===== src/rtl/imem_fetch_controller.sv =====
// ============================================================================
// Module   : imem_fetch_controller
// Brief    : Loads a byte-streamed program into a 2**ADDR_W x 32 instruction
//            memory, then sequences the PC with stall/branch/jump/HALT control.
//            Optional macro PC_BOUND_CHECK_EN adds a FAULT state on PC wrap.
// Revision : 1.0 - initial release
// ============================================================================
`default_nettype none

module imem_fetch_controller #(
    parameter int                ADDR_W    = 4,
    parameter logic [ADDR_W-1:0] RESET_PC  = '0,
    parameter logic [31:0]       HALT_WORD = 32'hFFFF_FFFF
) (
    input  logic              clk,
    input  logic              rst_n,
    input  logic              start_load,
    input  logic              run_start,
    input  logic [7:0]        load_byte,
    input  logic              load_valid,
    input  logic              load_last,
    output logic              load_ready,
    output logic              imem_wr_en,
    output logic [ADDR_W-1:0] imem_wr_addr,
    output logic [31:0]       imem_wr_data,
    output logic [ADDR_W-1:0] instruction_addr,
    input  logic [31:0]       instruction,
    input  logic              stall,
    input  logic              branch_taken,
    input  logic [ADDR_W-1:0] branch_offset,
    input  logic              jump_en,
    input  logic [ADDR_W-1:0] jump_target,
    output logic              cpu_en,
    output logic              halted,
    output logic              fault
);

    typedef enum logic [2:0] {
        S_IDLE  = 3'd0,
        S_LOAD  = 3'd1,
        S_RUN   = 3'd2,
        S_HALT  = 3'd3
`ifdef PC_BOUND_CHECK_EN
        , S_FAULT = 3'd4
`endif
    } state_t;

    localparam logic [ADDR_W-1:0] c_one       = {{(ADDR_W-1){1'b0}}, 1'b1};
    localparam logic [ADDR_W-1:0] c_last_addr = {ADDR_W{1'b1}};

    state_t            r_state;
    state_t            w_next_state;
    logic [ADDR_W-1:0] r_pc;
    logic [ADDR_W-1:0] w_next_pc;

    logic [23:0]       r_buf;
    logic [1:0]        r_cnt;
    logic [ADDR_W-1:0] r_waddr;
    logic              r_wr_en;
    logic [ADDR_W-1:0] r_wr_addr;
    logic [31:0]       r_wr_data;

    logic              w_accept;
    logic              w_word_done;
    logic              w_clear_load;
    logic [31:0]       w_word;
    logic              w_is_halt;
    logic [ADDR_W-1:0] w_seq_pc;
    logic [ADDR_W-1:0] w_br_pc;
    logic              w_seq_oob;
    logic              w_br_oob;

`ifdef PC_BOUND_CHECK_EN
    localparam logic [ADDR_W+1:0] c_one_ext = {{(ADDR_W+1){1'b0}}, 1'b1};
    logic [ADDR_W+1:0] w_seq_ext;
    logic [ADDR_W+1:0] w_br_ext;

    // Two guard bits catch both carry-out past the top and underflow below 0.
    always_comb begin
        w_seq_ext = {2'b00, r_pc} + c_one_ext;
        w_br_ext  = {2'b00, r_pc} + c_one_ext
                  + {{2{branch_offset[ADDR_W-1]}}, branch_offset};
        w_seq_pc  = w_seq_ext[ADDR_W-1:0];
        w_br_pc   = w_br_ext[ADDR_W-1:0];
        w_seq_oob = |w_seq_ext[ADDR_W+1:ADDR_W];
        w_br_oob  = |w_br_ext[ADDR_W+1:ADDR_W];
    end
`else
    always_comb begin
        w_seq_pc  = r_pc + c_one;
        w_br_pc   = r_pc + c_one + branch_offset;
        w_seq_oob = 1'b0;
        w_br_oob  = 1'b0;
    end
`endif

    // Left-justify the bytes collected so far; missing low bytes become zero.
    always_comb begin
        w_accept    = (r_state == S_LOAD) && load_valid;
        w_word_done = w_accept && ((r_cnt == 2'd3) || load_last);
        w_word      = {r_buf, load_byte} << {~r_cnt, 3'b000};
        w_is_halt   = (instruction == HALT_WORD);
    end

    always_comb begin
        w_next_state = r_state;
        w_next_pc    = r_pc;
        w_clear_load = 1'b0;
        load_ready   = 1'b0;
        cpu_en       = 1'b0;
        case (r_state)
            S_IDLE: begin
                if (start_load) begin
                    w_next_state = S_LOAD;
                    w_clear_load = 1'b1;
                end else if (run_start) begin
                    w_next_state = S_RUN;
                    w_next_pc    = RESET_PC;
                end
            end
            S_LOAD: begin
                load_ready = 1'b1;
                if (w_word_done && (load_last || (r_waddr == c_last_addr))) begin
                    w_next_state = S_IDLE;
                end
            end
            S_RUN: begin
                cpu_en = !stall && !w_is_halt;
                if (!stall) begin
                    if (w_is_halt) begin
                        w_next_state = S_HALT;
                    end else if (jump_en) begin
                        w_next_pc = jump_target;
                    end else if (branch_taken) begin
`ifdef PC_BOUND_CHECK_EN
                        if (w_br_oob) w_next_state = S_FAULT;
                        else          w_next_pc    = w_br_pc;
`else
                        w_next_pc = w_br_pc;
`endif
                    end else begin
`ifdef PC_BOUND_CHECK_EN
                        if (w_seq_oob) w_next_state = S_FAULT;
                        else           w_next_pc    = w_seq_pc;
`else
                        w_next_pc = w_seq_pc;
`endif
                    end
                end
            end
            S_HALT: begin
                if (start_load) begin
                    w_next_state = S_LOAD;
                    w_clear_load = 1'b1;
                end else if (run_start) begin
                    w_next_state = S_RUN;
                    w_next_pc    = RESET_PC;
                end
            end
`ifdef PC_BOUND_CHECK_EN
            S_FAULT: begin
                if (start_load) begin
                    w_next_state = S_LOAD;
                    w_clear_load = 1'b1;
                end
            end
`endif
            default: begin
                w_next_state = S_IDLE;
            end
        endcase
    end

    always_ff @(posedge clk or negedge rst_n) begin
        if (!rst_n) begin
            r_state <= S_IDLE;
            r_pc    <= RESET_PC;
        end else begin
            r_state <= w_next_state;
            r_pc    <= w_next_pc;
        end
    end

    // Word write is registered so the strobe lands on the cycle after the final byte.
    always_ff @(posedge clk or negedge rst_n) begin
        if (!rst_n) begin
            r_buf     <= '0;
            r_cnt     <= 2'd0;
            r_waddr   <= '0;
            r_wr_en   <= 1'b0;
            r_wr_addr <= '0;
            r_wr_data <= '0;
        end else begin
            r_wr_en <= w_word_done;
            if (w_clear_load) begin
                r_buf   <= '0;
                r_cnt   <= 2'd0;
                r_waddr <= '0;
            end else if (w_accept) begin
                r_buf <= {r_buf[15:0], load_byte};
                r_cnt <= w_word_done ? 2'd0 : r_cnt + 2'd1;
                if (w_word_done) begin
                    r_wr_addr <= r_waddr;
                    r_wr_data <= w_word;
                    r_waddr   <= r_waddr + c_one;
                end
            end
        end
    end

    assign imem_wr_en       = r_wr_en;
    assign imem_wr_addr     = r_wr_addr;
    assign imem_wr_data     = r_wr_data;
    assign instruction_addr = r_pc;
    assign halted           = (r_state == S_HALT);
`ifdef PC_BOUND_CHECK_EN
    assign fault            = (r_state == S_FAULT);
`else
    assign fault            = 1'b0;
`endif

endmodule

`default_nettype wire


===== config.mk =====
export PLATFORM = ihp-sg13g2
export DESIGN_NAME = imem_fetch_controller
export DESIGN_NICKNAME = d
export VERILOG_FILES = /design/src/rtl/imem_fetch_controller.sv
export SDC_FILE = /design/constraint.sdc
export NUM_CORES = 1
export LEC_CHECK = 0
export ABC_CLOCK_PERIOD_IN_PS = 2400
export BUFFER_PORTS_ARGS = -buffer_cell sg13g2_buf_4
export CAP_MARGIN = 20
export CORE_MARGIN = 22
export CORE_UTILIZATION = 58
export DETAILED_ROUTE_END_ITERATION = 10
export PLACE_DENSITY = 0.85
export SLEW_MARGIN = 10
export SYNTH_ARGS = -nofsm -noshare
export SYNTH_HDL_FRONTEND = slang
export SYNTH_SLANG_ARGS = --single-unit

===== constraint.sdc =====
create_clock -name clk -period 2.4 [get_ports clk]
set_clock_uncertainty 0.15 [all_clocks]
set_input_delay 0.12 -clock clk [delete_from_list [all_inputs] [get_ports clk]]
set_output_delay 0.12 -clock clk [all_outputs]
set_load 0.05 [all_outputs]

===== ihp-sg13g2_excerpts/config.mk =====
# From ihp-sg13g2/config.mk (excerpt)
# The design's config.mk overrides what is set with ?=.
export DONT_USE_CELLS += \
sg13g2_lgcp_1 \
sg13g2_sighold \
sg13g2_slgcp_1 \
sg13g2_dfrbp_2
export IO_PLACER_V ?= Metal2
export IO_PLACER_H ?= Metal3
export CORE_MARGIN ?= 17.5
export PLACE_DENSITY ?= 0.65
export MIN_ROUTING_LAYER    ?= Metal2
export MAX_ROUTING_LAYER    ?= Metal5

===== ihp-sg13g2_excerpts/tech.lef =====
# From ihp-sg13g2/lef/sg13g2_tech.lef (excerpt)
LAYER Metal2
  TYPE ROUTING ;
  DIRECTION VERTICAL ;
  PITCH 0.48 ;
  WIDTH 0.20 ;
END Metal2
LAYER Metal3
  TYPE ROUTING ;
  DIRECTION HORIZONTAL ;
  PITCH 0.42 ;
  WIDTH 0.20 ;
END Metal3
LAYER Metal4
  TYPE ROUTING ;
  DIRECTION VERTICAL ;
  PITCH 0.48 ;
  WIDTH 0.20 ;
END Metal4
LAYER Metal5
  TYPE ROUTING ;
  DIRECTION HORIZONTAL ;
  PITCH 0.42 ;
  WIDTH 0.20 ;
END Metal5
# From ihp-sg13g2/lef/sg13g2_stdcell.lef (excerpt)
SITE CoreSite
  CLASS CORE ;
  SIZE 0.48 BY 3.78 ;
END CoreSite

===== ihp-sg13g2_excerpts/setRC.tcl =====
# From ihp-sg13g2/setRC.tcl (excerpt)
# kohm/um and pF/um, for estimates until the routed wires are extracted.
set_layer_rc -layer Metal2 -resistance 2.53519E-03 -capacitance 1.69121E-04
set_layer_rc -layer Metal3 -resistance 1.54329E-03 -capacitance 1.82832E-04
set_layer_rc -layer Metal4 -resistance 6.31424E-04 -capacitance 1.66454E-04
set_layer_rc -layer Metal5 -resistance 6.84051E-04 -capacitance 8.57431E-05
set_wire_rc -signal -resistance 2.07259E-03 -capacitance 1.73072E-04
set_wire_rc -clock -resistance 2.48603E-03 -capacitance 1.44812E-04

===== ihp-sg13g2_excerpts/cells.lib =====
/* Parts of the Liberty data used for synthesis and timing (excerpt, values as in the source).
   Cells: for some kinds of gate, the type with the most instances after synthesis (run 1). Some
   cells of the worst setup path after synthesis (run 1) are included. Delay tables are given for
   some arcs of that path, cut to the rows and columns near its slews and loads. Of an arc's
   conditions, only those that set its delay on the path are kept. The other tables are samples, cut
   to their first index points. Everything else is left out. */
/* ihp-sg13g2/lib/sg13g2_stdcell_typ_1p20V_25C.lib */
library (sg13g2_stdcell_typ_1p20V_25C) {
  delay_model : table_lookup;
  capacitive_load_unit (1,pf);
  leakage_power_unit : "1pW";
  time_unit : "1ns";
  voltage_unit : "1V";
  nom_temperature : 25;
  nom_voltage : 1.2;
  operating_conditions (sg13g2_stdcell_typ_1p20V_25C) {
    process : 1;
    temperature : 25;
    voltage : 1.2;
  }
  power_lut_template (POWER_7x7ds1) {
    variable_1 : input_transition_time;
    variable_2 : total_output_net_capacitance;
  }
  lu_table_template (TIMING_DELAY_7x7ds1) {
    variable_1 : input_net_transition;
    variable_2 : total_output_net_capacitance;
  }
  power_lut_template (passive_POWER_7x1ds1) {
    variable_1 : input_transition_time;
  }
  cell (sg13g2_a21oi_1) {
    area : 9.072;
    cell_leakage_power : 114.477;
    pin (Y) {
      direction : "output";
      function : "!((A1*A2)+B1)";
    }
    pin (A1) {
      direction : "input";
      capacitance : 0.00301392;
    }
    pin (A2) {
      direction : "input";
      capacitance : 0.00304949;
    }
    pin (B1) {
      direction : "input";
      capacitance : 0.00287829;
    }
  }
  cell (sg13g2_a22oi_1) {
    area : 10.8486;
    pin (Y) {
      direction : "output";
      function : "!((A1*A2)+(B1*B2))";
      timing () {
        related_pin : "B1";
        timing_sense : negative_unate;
        timing_type : combinational;
        when : "(A1 * !A2)";
        cell_fall (TIMING_DELAY_7x7ds1) {
          index_1 ("0.0186, 0.0966");
          index_2 ("0.001, 0.0234");
          values ( \
            "0.0392895, 0.132523", \
            "0.0650739, 0.169775" \
          );
        }
      }
    }
    pin (A1) {
      direction : "input";
      capacitance : 0.00310361;
    }
    pin (A2) {
      direction : "input";
      capacitance : 0.00309569;
    }
    pin (B1) {
      direction : "input";
      capacitance : 0.00303787;
    }
    pin (B2) {
      direction : "input";
      capacitance : 0.00301539;
    }
  }
  cell (sg13g2_and3_1) {
    area : 12.7008;
    pin (X) {
      direction : "output";
      function : "(A*B*C)";
      timing () {
        related_pin : "C";
        timing_sense : positive_unate;
        timing_type : combinational;
        cell_rise (TIMING_DELAY_7x7ds1) {
          index_1 ("0.0186, 0.0966, 0.174");
          index_2 ("0.001, 0.0234");
          values ( \
            "0.102966, 0.178324", \
            "0.132, 0.208011", \
            "0.152779, 0.230248" \
          );
        }
      }
    }
    pin (A) {
      direction : "input";
      capacitance : 0.00253572;
    }
    pin (B) {
      direction : "input";
      capacitance : 0.00251441;
    }
    pin (C) {
      direction : "input";
      capacitance : 0.00252248;
    }
  }
  cell (sg13g2_buf_2) {
    area : 9.072;
    pin (X) {
      direction : "output";
      function : "A";
      timing () {
        related_pin : "A";
        timing_sense : positive_unate;
        timing_type : combinational;
        cell_rise (TIMING_DELAY_7x7ds1) {
          index_1 ("0.0186, 0.0966, 0.174");
          index_2 ("0.001, 0.0468");
          values ( \
            "0.0560683, 0.126202", \
            "0.0935084, 0.164723", \
            "0.117733, 0.190429" \
          );
        }
      }
    }
    pin (A) {
      direction : "input";
      capacitance : 0.00261926;
    }
  }
  cell (sg13g2_dfrbpq_1) {
    area : 48.9888;
    cell_leakage_power : 510.516;
    pin (Q) {
      direction : "output";
      function : "IQ";
      timing () {
        related_pin : "CLK";
        timing_sense : non_unate;
        timing_type : rising_edge;
        cell_rise (TIMING_DELAY_7x7ds1) {
          index_1 ("0.0186, 0.0966, 0.174");
          index_2 ("0.001, 0.0234");
          values ( \
            "0.156312, 0.221556", \
            "0.193883, 0.259702", \
            "0.219552, 0.28525" \
          );
        }
      }
    }
    pin (CLK) {
      direction : "input";
      capacitance : 0.00276968;
      internal_power () {
        rise_power (passive_POWER_7x1ds1) {
          index_1 ("0.0186, 0.0966, 0.174");
          values ( \
            "0.0110468, 0.0106605, 0.0106869" \
          );
        }
      }
    }
    pin (D) {
      direction : "input";
      capacitance : 0.00141962;
    }
    pin (RESET_B) {
      direction : "input";
      capacitance : 0.00508666;
    }
    ff (IQ,IQN) {
      clear : "RESET_B'";
      clocked_on : "CLK";
      next_state : "D";
    }
  }
  cell (sg13g2_inv_1) {
    area : 5.4432;
    pin (Y) {
      direction : "output";
      function : "!(A)";
      timing () {
        related_pin : "A";
        timing_sense : negative_unate;
        timing_type : combinational;
        cell_rise (TIMING_DELAY_7x7ds1) {
          index_1 ("0.0186, 0.0966");
          index_2 ("0.001, 0.0234");
          values ( \
            "0.0205647, 0.0848969", \
            "0.0398334, 0.127379" \
          );
        }
      }
    }
    pin (A) {
      direction : "input";
      capacitance : 0.00286745;
    }
  }
  cell (sg13g2_nand2_1) {
    area : 7.2576;
    cell_leakage_power : 81.2456;
    pin (Y) {
      direction : "output";
      function : "!(A*B)";
      internal_power () {
        related_pin : "B";
        rise_power (POWER_7x7ds1) {
          index_1 ("0.0186, 0.0966, 0.174");
          index_2 ("0.001, 0.0234");
          values ( \
            "0.00191815, 0.00206323", \
            "0.00176814, 0.00192937", \
            "0.00188254, 0.00186873" \
          );
        }
      }
    }
    pin (A) {
      direction : "input";
      capacitance : 0.00288593;
    }
    pin (B) {
      direction : "input";
      capacitance : 0.00297812;
    }
  }
}

### After elaboration in Yosys (flattened, before gate mapping)

Cells that the tools add are included.

| operators by class | value |
|---|---|
| add/sub/neg operators | 4 |
| multiply operators | 0 |
| div/mod/pow operators | 0 |
| order comparisons | 0 |
| eq/ne operators | 13 |
| shift operators | 1 |
| multiplexer cells | 25 |
| bitwise logic cells | 2 |
| reductions and logical operators | 17 |

Operator list:

| kind | number |
|---|---|
| $mux 24 | 2 |
| $mux 4 | 9 |
| $eq 32x32->1 const B | 1 |
| $shl 32x5->32 | 1 |
| $mux 3 | 5 |
| $pmux 3 s3 | 1 |
| $add 4x1->4 const B | 2 |
| $ne 2x2->1 const B | 4 |
| $pmux 4 s2 | 1 |
| $eq 3x2->1 const B | 2 |
| $mux 2 | 3 |
| $reduce_bool 2->1 | 3 |
| $reduce_and 5->1 | 1 |
| $add 4x4->4 | 1 |
| $eq 4x4->1 const B | 1 |
| $logic_and 1x1->1 | 4 |
| $mux 1 | 4 |
| $ne 2x1->1 const B | 2 |
| $reduce_and 4->1 | 1 |
| $eq 3x1->1 const B | 1 |
| $logic_not 3->1 | 1 |
| $ne 3x1->1 const B | 1 |
| $reduce_and 3->1 | 1 |
| $add 2x1->2 const B | 1 |
| 7 further kinds | 9 |

| storage, ports and cells | value |
|---|---|
| bits in registers | 74 |
| latch bits | 0 |
| RAM bits | 0 |
| memory bits (read-only) | 0 |
| output and inout bits | 45 |
| memories | 0 |

### Depth between registers and ports, before layout

Gate-level depths: netlist (run 1).

| depth | value |
|---|---|
| depth in word-level cells | 7 |
| gate-level depth with buffers | 9 |
| depth with buffers taken out | 7 |

### Worst setup path after synthesis (run 1)

OpenSTA, ideal clock, no wires.

| timing | value |
|---|---|
| kind | flip-flop to flip-flop |
| start | register r_state[0] |
| end | register r_wr_data[0], in the netlist imem_wr_data[0] |
| arrival time | 1291 ps |
| required time | 2132 ps |
| setup slack | 841 ps |
| cell stages (with the launch flop) | 9 |
| period minus slack after synthesis | 1559 ps |
| cells stage by stage | dfrbpq_1 -> inv_1 -> nor2_1 -> and2_1 -> buf_2 -> and3_1 -> buf_2 -> a22oi_1 -> inv_1 |

| on the way | value |
|---|---|
| word-level cells in the longest chain between the ends | 5 |
| elaborated cells on any way between the ends | 9 |
| classes of those cells | 2 x eq/ne; 1 x mux; 1 x bitwise; 5 x reduce/logical |

Ends and longest elaborated chain:

| element | line | text |
|---|---|---|
| start: declaration | 51 | `state_t r_state;` |
| start signal: assignment | 179 | `r_state <= w_next_state;` |
| $eq 3x2->1 or $logic_not 3->1 (tied branches) | 111 | `case (r_state)` |
| $reduce_or 2->1 (no line) | -- |  |
| $mux 1 | -- |  |
| $not 1->1 (no line) | -- |  |
| $reduce_and 3->1 (no line) (*) | -- |  |
| end signal: assignment | 204 | `r_wr_data <= w_word;` |
| end: declaration | 61 | `logic [31:0] r_wr_data;` |

Every way passes the cells marked *; elsewhere a longest branch is shown, timed or not.
A chain may end at the register's enable or synchronous reset.

### Worst setup path in the final report (run 1)

| timing | value |
|---|---|
| start | register r_state[0] |
| end | register r_state[0] |

| on the way | value |
|---|---|
| word-level cells in the longest chain between the ends | 6 |
| elaborated cells on any way between the ends | 14 |
| classes of those cells | 7 x eq/ne; 1 x mux; 6 x reduce/logical |

Ends and longest elaborated chain:

| element | line | text |
|---|---|---|
| $eq 3x1->1 | 99, 111 |  |
| $logic_and 1x1->1 | 99 | `w_accept = (r_state == S_LOAD) && load_valid;` |
| $logic_and 1x1->1 | 100 | `w_word_done = w_accept && ((r_cnt == 2'd3) \|\| load_last);` |
| $logic_and 1x1->1 | 123 | `if (w_word_done && (load_last \|\| (r_waddr == c_last_addr))) begin` |
| $ne 2x1->1 (no line) | -- |  |
| $reduce_and 4->1 (no line) | -- |  |

Parallel ways exist; a longest one is shown, timed or not.

### Cells and area after synthesis (run 1), for the excerpt's cell types

Cells by type:

| library cell | number | area (um^2) |
|---|---|---|
| dfrbpq_1 | 73 | 3576.2 |
| nand2_1 | 63 | 457.2 |
| a21oi_1 | 38 | 344.7 |
| inv_1 | 25 | 136.1 |
| a22oi_1 | 19 | 206.1 |
| buf_2 | 12 | 108.9 |
| and3_1 | 1 | 12.7 |
| types not in the excerpt (22) | 173 | 1896.0 |
| all cells | 404 | 6738.0 |

### Worst setup path after synthesis (run 1), arc by arc

OpenSTA, ideal clock, no wires.

| launch | value |
|---|---|
| kind | flip-flop to flip-flop |
| clock arrival at the launching flip-flop | 0.0000 ns |

Arc by arc:

| library cell | timing arc | edge in and out | slew at the input (ns) | load capacitance (pF) | arc delay (ns) | output arrival (ns) |
|---|---|---|---|---|---|---|
| dfrbpq_1 | CLK -> Q | rise -> rise | 0.0000 | 0.0189 | 0.1994 | 0.1994 |
| inv_1 | A -> Y | rise -> fall | 0.0859 | 0.0122 | 0.0744 | 0.2739 |
| nor2_1 | B -> Y | fall -> rise | 0.0552 | 0.0615 | 0.4040 | 0.6779 |
| and2_1 | B -> X | rise -> rise | 0.5132 | 0.0027 | 0.1836 | 0.8615 |
| buf_2 | A -> X | rise -> rise | 0.0386 | 0.0265 | 0.1049 | 0.9664 |
| and3_1 | C -> X | rise -> rise | 0.0650 | 0.0027 | 0.1259 | 1.0922 |
| buf_2 | A -> X | rise -> rise | 0.0330 | 0.0254 | 0.1005 | 1.1927 |
| a22oi_1 | B1 -> Y | rise -> fall | 0.0628 | 0.0028 | 0.0620 | 1.2547 |
| inv_1 | A -> Y | fall -> rise | 0.0781 | 0.0014 | 0.0368 | 1.2914 |

| at the end point | value |
|---|---|
| arrival time | 1.2914 ns |
| required time | 2.1321 ns |
| setup slack | 0.8406 ns |

==> metrics, run 1 <==
setup_tns 0 ps; cts hold-fix bufs 25; RR Endpoint r_state[0]; WP data required 2470 ps; DP Worst Slack 798 ps; Netlist cell types 29; initial antenna violation count 0; part of the cycle the worst path needs 81.5%; CTS Buffer Depth 2; Slew Limit Fails 0; TritonRoute pass-1 iters 4; outcome complete, but fails checks; most common cell after layout, fill and taps aside buf_4; unrepaired setup endpoints after global routing no; Setup violations, final 0; synth top area cells dfrbpq_1 (53%), mux2_1 (7.5%), nand2_1 (6.8%); CP Capture Type flop; CTS sink cnt 73; TritonCTS Buffers 17; Slowest-stage cell, CP dlygate4sd3_1; vias in the first global route 3524; Metal3 Track Usage GR 14.3%; Buf/Inv on CP 2; chip height 152 µm; fillcell total 442; ANT cells 0; Worst-Skew Late Latency 340 ps; Reg2Reg Depth 8; Iter 0 DRT Violations 230; post-route DRC violation count 0; Worst IR Drop VDD 6.56 mV; Setup crit end r_state[0]; Yosys top cell by area dfrbpq_1; TAP cells 0; average cell area after synthesis 16.7 µm²; YS warnings 1; H-tree depth 4; cell area power density 503 nW/µm²; Gate Count Post-Synth 404; crit-path max cell delay 410 ps; startpoint types flop; clk slew on worst S/H paths 30 ps; Core ar. 11400 µm²; Hold/Removal Path Class reg2reg; Post-CTS Setup Inserts 0; Fin Hold WS 138 ps; setup ws final 444 ps; Vias 3499; Design Area, Final 9100 µm²; share of cells above drive strength 1 20.9%; num rows 28; Top delay family on crit path simple AND/OR/NAND/NOR gates; drt total wl 15800 µm; Port Buffers 100; average via count per standard cell 6.15; post-synthesis cell area 6740 µm²; root buf cell buf_4; GR Util Metal4 0.158%; hpwl dp 12000 µm; sequential cell area 3580 µm²; Arrival @ worst endpoint 2030 ps; Pleak 221 nW; total grt overflow 0; global-route wire length before repair 24400 µm; Tot GR Track Use 9.40%; max-fanout violation count 1; Resize count post-CTS 0; Initial Utilization 59.2%; die width 152 µm; Die Area 23000 µm²; Syn Nets 461; worst path cell trace nand3b_1 -> or2_1 -> inv_8 -> and2_2 -> nand4_1 -> nand3_1 -> a22oi_1 -> dlygate4sd3_1; CP startpoint r_state[0]; CP Class reg2reg; Tmin final 1960 ps; GPL Wtd Cong 0.630; Area after DPL 8260 µm²; Final ANT Viol Nets 0; Reg-to-Reg Start r_state[0]; top cell type's share of synthesized area 53.1%; pin count of the biggest net entering global routing 17; P&R area growth vs syn 35.1%; Seq/Total Area, Yosys 53.1%; failing checks max-fanout violations; area of the multi-input gates 2760 µm²; CTS tree built; top_reg_cell synth dfrbpq_1; most frequent cells in the layout buf_4 (101), dfrbpq_1 (73), nand2_1 (63); Synth Register Bits 73; Worst-Margin Slew 327 ps; max_cap viols 0; Metal2 Use GR 24.4%; flop-to-flop setup slack 440 ps; Fin. Hold Viols 0; GRT busiest layer Metal2; Top Ports 102; normalized max-slew margin 87.0%; final net count 621; crit-path max FO 8; highest clock rate 511 MHz; wire per inst 27.7 µm; cell count along the critical path 8
-- kinds of logic (layout without fill, tap and decap cells) --
logic type                Yosys count  in the layout  share of synthesized area, %
and+or+nand+nor                   141            141                          17.4
AOI/OAI and AO/OA                  99             99                          14.1
DFF                                73             73                          53.1
buffers and inverters              53            218                          5.84
muxes                              28             28                          7.54
xor gates and xnor gates            9              9                          1.94
other                               1              1                         0.108
-- synthesized netlist by cell type, drive strengths merged, types with 3 or more instances --
cell type and n:
inv 26, buf 27, xnor2 5, nor2b 3
mux2 28, xor2 4, dfrbpq 73, nor4 3
nand2b 12, a22oi 19, nand2 63, nor2 21
nand4 11, or2 3, a21oi 38, and2 3
o21ai 38, nor3 3, nand3 14, nand3b 3
-- final cells by class --
class / instances / area share (%)
tie: 1 / 0.0797
inverter: 26 / 1.69
sequential: 73 / 39.3
multi-input combinational: 277 / 30.3
clock inverter: 7 / 0.419
timing repair buffer: 168 / 23.9
clock buffer: 17 / 4.31
-- worst min-delay path: cells and delay by family, from the launching register on --
kind,cells,cell delay (ps)
AOI/OAI and AO/OA,1,40
DFF,1,180
and+or+nand+nor,1,40
-- sequential cells by signal (all words and copies together) (netlist names) --
name,count
r_waddr,4
instruction_addr,4
imem_wr_en,1
r_state,2
imem_wr_data,32
r_buf,24
imem_wr_addr,4
r_cnt,2
-- through the flow --
| stage | utilization (%) | power (mW) | cells |
|---|---|---|---|
| 2_1_floorplan | - | 3.15 | 404 |
| 3_3_place_gp | 72.6 | 3.63 | 520 |
| 3_5_place_dp | 72.6 | 3.68 | 520 |
| 4_1_cts | 80.0 | 4.59 | 569 |
| 5_1_grt | 80.0 | 4.77 | 569 |
| 6_report | 80.0 | 4.58 | 569 |
-- report_power, final --
part | total [mW] | switching, mW | internal, mW
sequential | 2.28 | 0.174 | 2.10
combinational | 1.46 | 0.855 | 0.606
clock | 0.841 | 0.330 | 0.511
total | 4.58 | 1.36 | 3.22
-- worst min path at each step --
stage               slack (ps)  depth (start not counted)             start                to
finish                     140                          2  imem_wr_data[21]  imem_wr_data[21]
global route               160                          2  imem_wr_data[23]  imem_wr_data[23]
CTS                        140                          2  imem_wr_data[18]  imem_wr_data[18]
detailed placement         130                          2  imem_wr_data[18]  imem_wr_data[18]
global placement           130                          2  imem_wr_data[16]  imem_wr_data[16]
floorplan                   70                          0             rst_n   imem_wr_addr[0]
-- layer usage --
layer	part of all wire, %	up-vias	wire (µm)
Metal5	0	-	0
Metal4	4.1	0	640
Metal3	44	121	6860
Metal2	52	1606	8250
Metal1	-	1772	-
Power figures use the tool's default switching activity.
==> inputs of run 2 (changes only) <==
ABC_CLOCK_PERIOD_IN_PS = 1700   (was 2400)
CORE_UTILIZATION = 49   (was 58)
PLACE_DENSITY = 0.76   (was 0.85)
clock period = 1.7 ns   (was 2.4 ns; I/O delays follow)
==> metrics, run 2 (same netlist as run 1, synthesis figures left out) <==
final net count 627; Pleak 330 nW; TAP cells 0; Initial Utilization 50.7%; Port Buffers 100; part of the cycle the worst path needs 97.8%; DR WL Metal3 6570 µm; H-tree depth 4; Metal4 wire length 260 µm; Tmin final 1660 ps; die width 161 µm; post-layout util 69.0%; crit-path max FO 8; failing checks max-fanout violations; hpwl dp 11900 µm; post-route DRC violation count 0; CTS tree built; TritonCTS Buffers 17; Worst-Skew Late Latency 330 ps; Core ar. 13300 µm²; Top Ports 102; Crit path top cell by count dlygate4sd3_1; ANT cells 0; Largest register FFs 32; clk slew on worst S/H paths 30 ps; setup ws final 37.6 ps; startpoint types primary input; Arrival @ worst endpoint 1730 ps; Setup violations, final 0; Post-CTS Setup Inserts 0; Tot GR Track Use 7.97%; CP Capture Type flop; Cells after DPL 525; unrepaired setup endpoints after global routing no; area of the multi-input gates 2770 µm²; pin count of the biggest net entering global routing 17; initial antenna violation count 0; P&R area growth vs syn 36.1%; WP data required 1770 ps; cell area power density 698 nW/µm²; max-fanout violation count 1; global-route wire length before repair 23300 µm; most frequent cells in the layout buf_4 (101), dfrbpq_1 (72), nand2_1 (63); share of cells above drive strength 1 21.6%; TritonRoute pass-1 iters 4; num rows 30; Fin Hold WS 65.9 ps; sequential cell area 3580 µm²; CTS sink cnt 73; chip height 161 µm; root buf cell buf_4; total grt overflow 0; crit-path max cell delay 380 ps; Vias 3381; outcome complete, but fails checks; Final ANT Viol Nets 0; highest clock rate 602 MHz; wire per inst 26.2 µm; Cell Count, Final, Fillers Out 575; max_cap viols 0; WL Metal2 8240 µm; Die Area 26000 µm²; Worst-Margin Slew 375 ps; CP Class in2reg; vias in the first global route 3503; fillcell total 607; CTS Buffer Depth 2; Slowest-stage cell, CP dlygate4sd3_1; Worst IR Drop VDD 9.02 mV; worst path cell trace dlygate4sd3_1 -> buf_4 -> buf_2 -> nor2_1 -> a22oi_1 -> dlygate4sd3_1 -> nand2b_1 -> o21ai_1 -> dlygate4sd3_1; most common cell after layout, fill and taps aside buf_4; normalized max-slew margin 85.0%; Hold/Removal Path Class in2reg; setup_tns 0 ps; GPL Wtd Cong 0.618; Fin. Hold Viols 0; average via count per standard cell 5.88; Iter 0 DRT Violations 157; drt total wl 15100 µm; DP Worst Slack 266 ps; Slew Limit Fails 0
run 2: cell type report:
cell class,count,area share (%)
sequential,73,39.0
multi-input combinational,277,30.2
timing repair buffer,174,24.3
clock buffer,17,4.27
inverter,26,1.68
clock inverter,7,0.416
tie,1,0.0791
run 2: repair_timing:
action | 4_1_cts | 5_1_grt
hold buffers | 26 | 0
resized for setup | 0 | 5
endpoints found under the hold margin | 43 | 0
endpoints found under the setup margin | 0 | 4
run 2: layer usage:
layer | share of wire, % | track usage [%] | vias to the layer above
Metal3 | 44 | 12.3 | 52
Metal2 | 55 | 20.5 | 1545
Metal4 | 1.7 | 0 | 0
Metal5 | 0 | 0 | -
Metal1 | - | - | 1784
run 2: power breakdown:
part,internal [mW],switching (mW)
Clock,0.721,0.456
Combinational,0.837,1.17
Sequential,2.97,0.245
run 2: final timing paths:
kind                                startpoint                  end  slack (ps)  depth (start not counted)
setup / recovery                       jump_en  instruction_addr[0]          40                          9
hold / removal                branch_offset[1]  instruction_addr[1]          70                          7
setup reg to reg           instruction_addr[0]  instruction_addr[0]          80                          7
hold reg to reg               imem_wr_data[21]     imem_wr_data[21]         140                          2
max in group asynchronous                rst_n      imem_wr_data[3]         690                          4
min in group asynchronous                rst_n      imem_wr_addr[0]         180                          2
run 2: worst max-delay path, delay by kind of cell:
| family | cells | cell delay [ps] |
|---|---|---|
| AND/OR/NAND/NOR | 2 | 150 |
| buffers and inverters | 5 | 1340 |
| AO/OA/AOI/OAI | 2 | 140 |
run 2: metrics by stage:
stage	power (mW)	cell area, µm²
2_1_floorplan	4.45	6740
3_3_place_gp	5.14	8300
3_5_place_dp	5.19	8300
4_1_cts	6.44	9150
5_1_grt	6.68	9170
6_report	6.40	9170
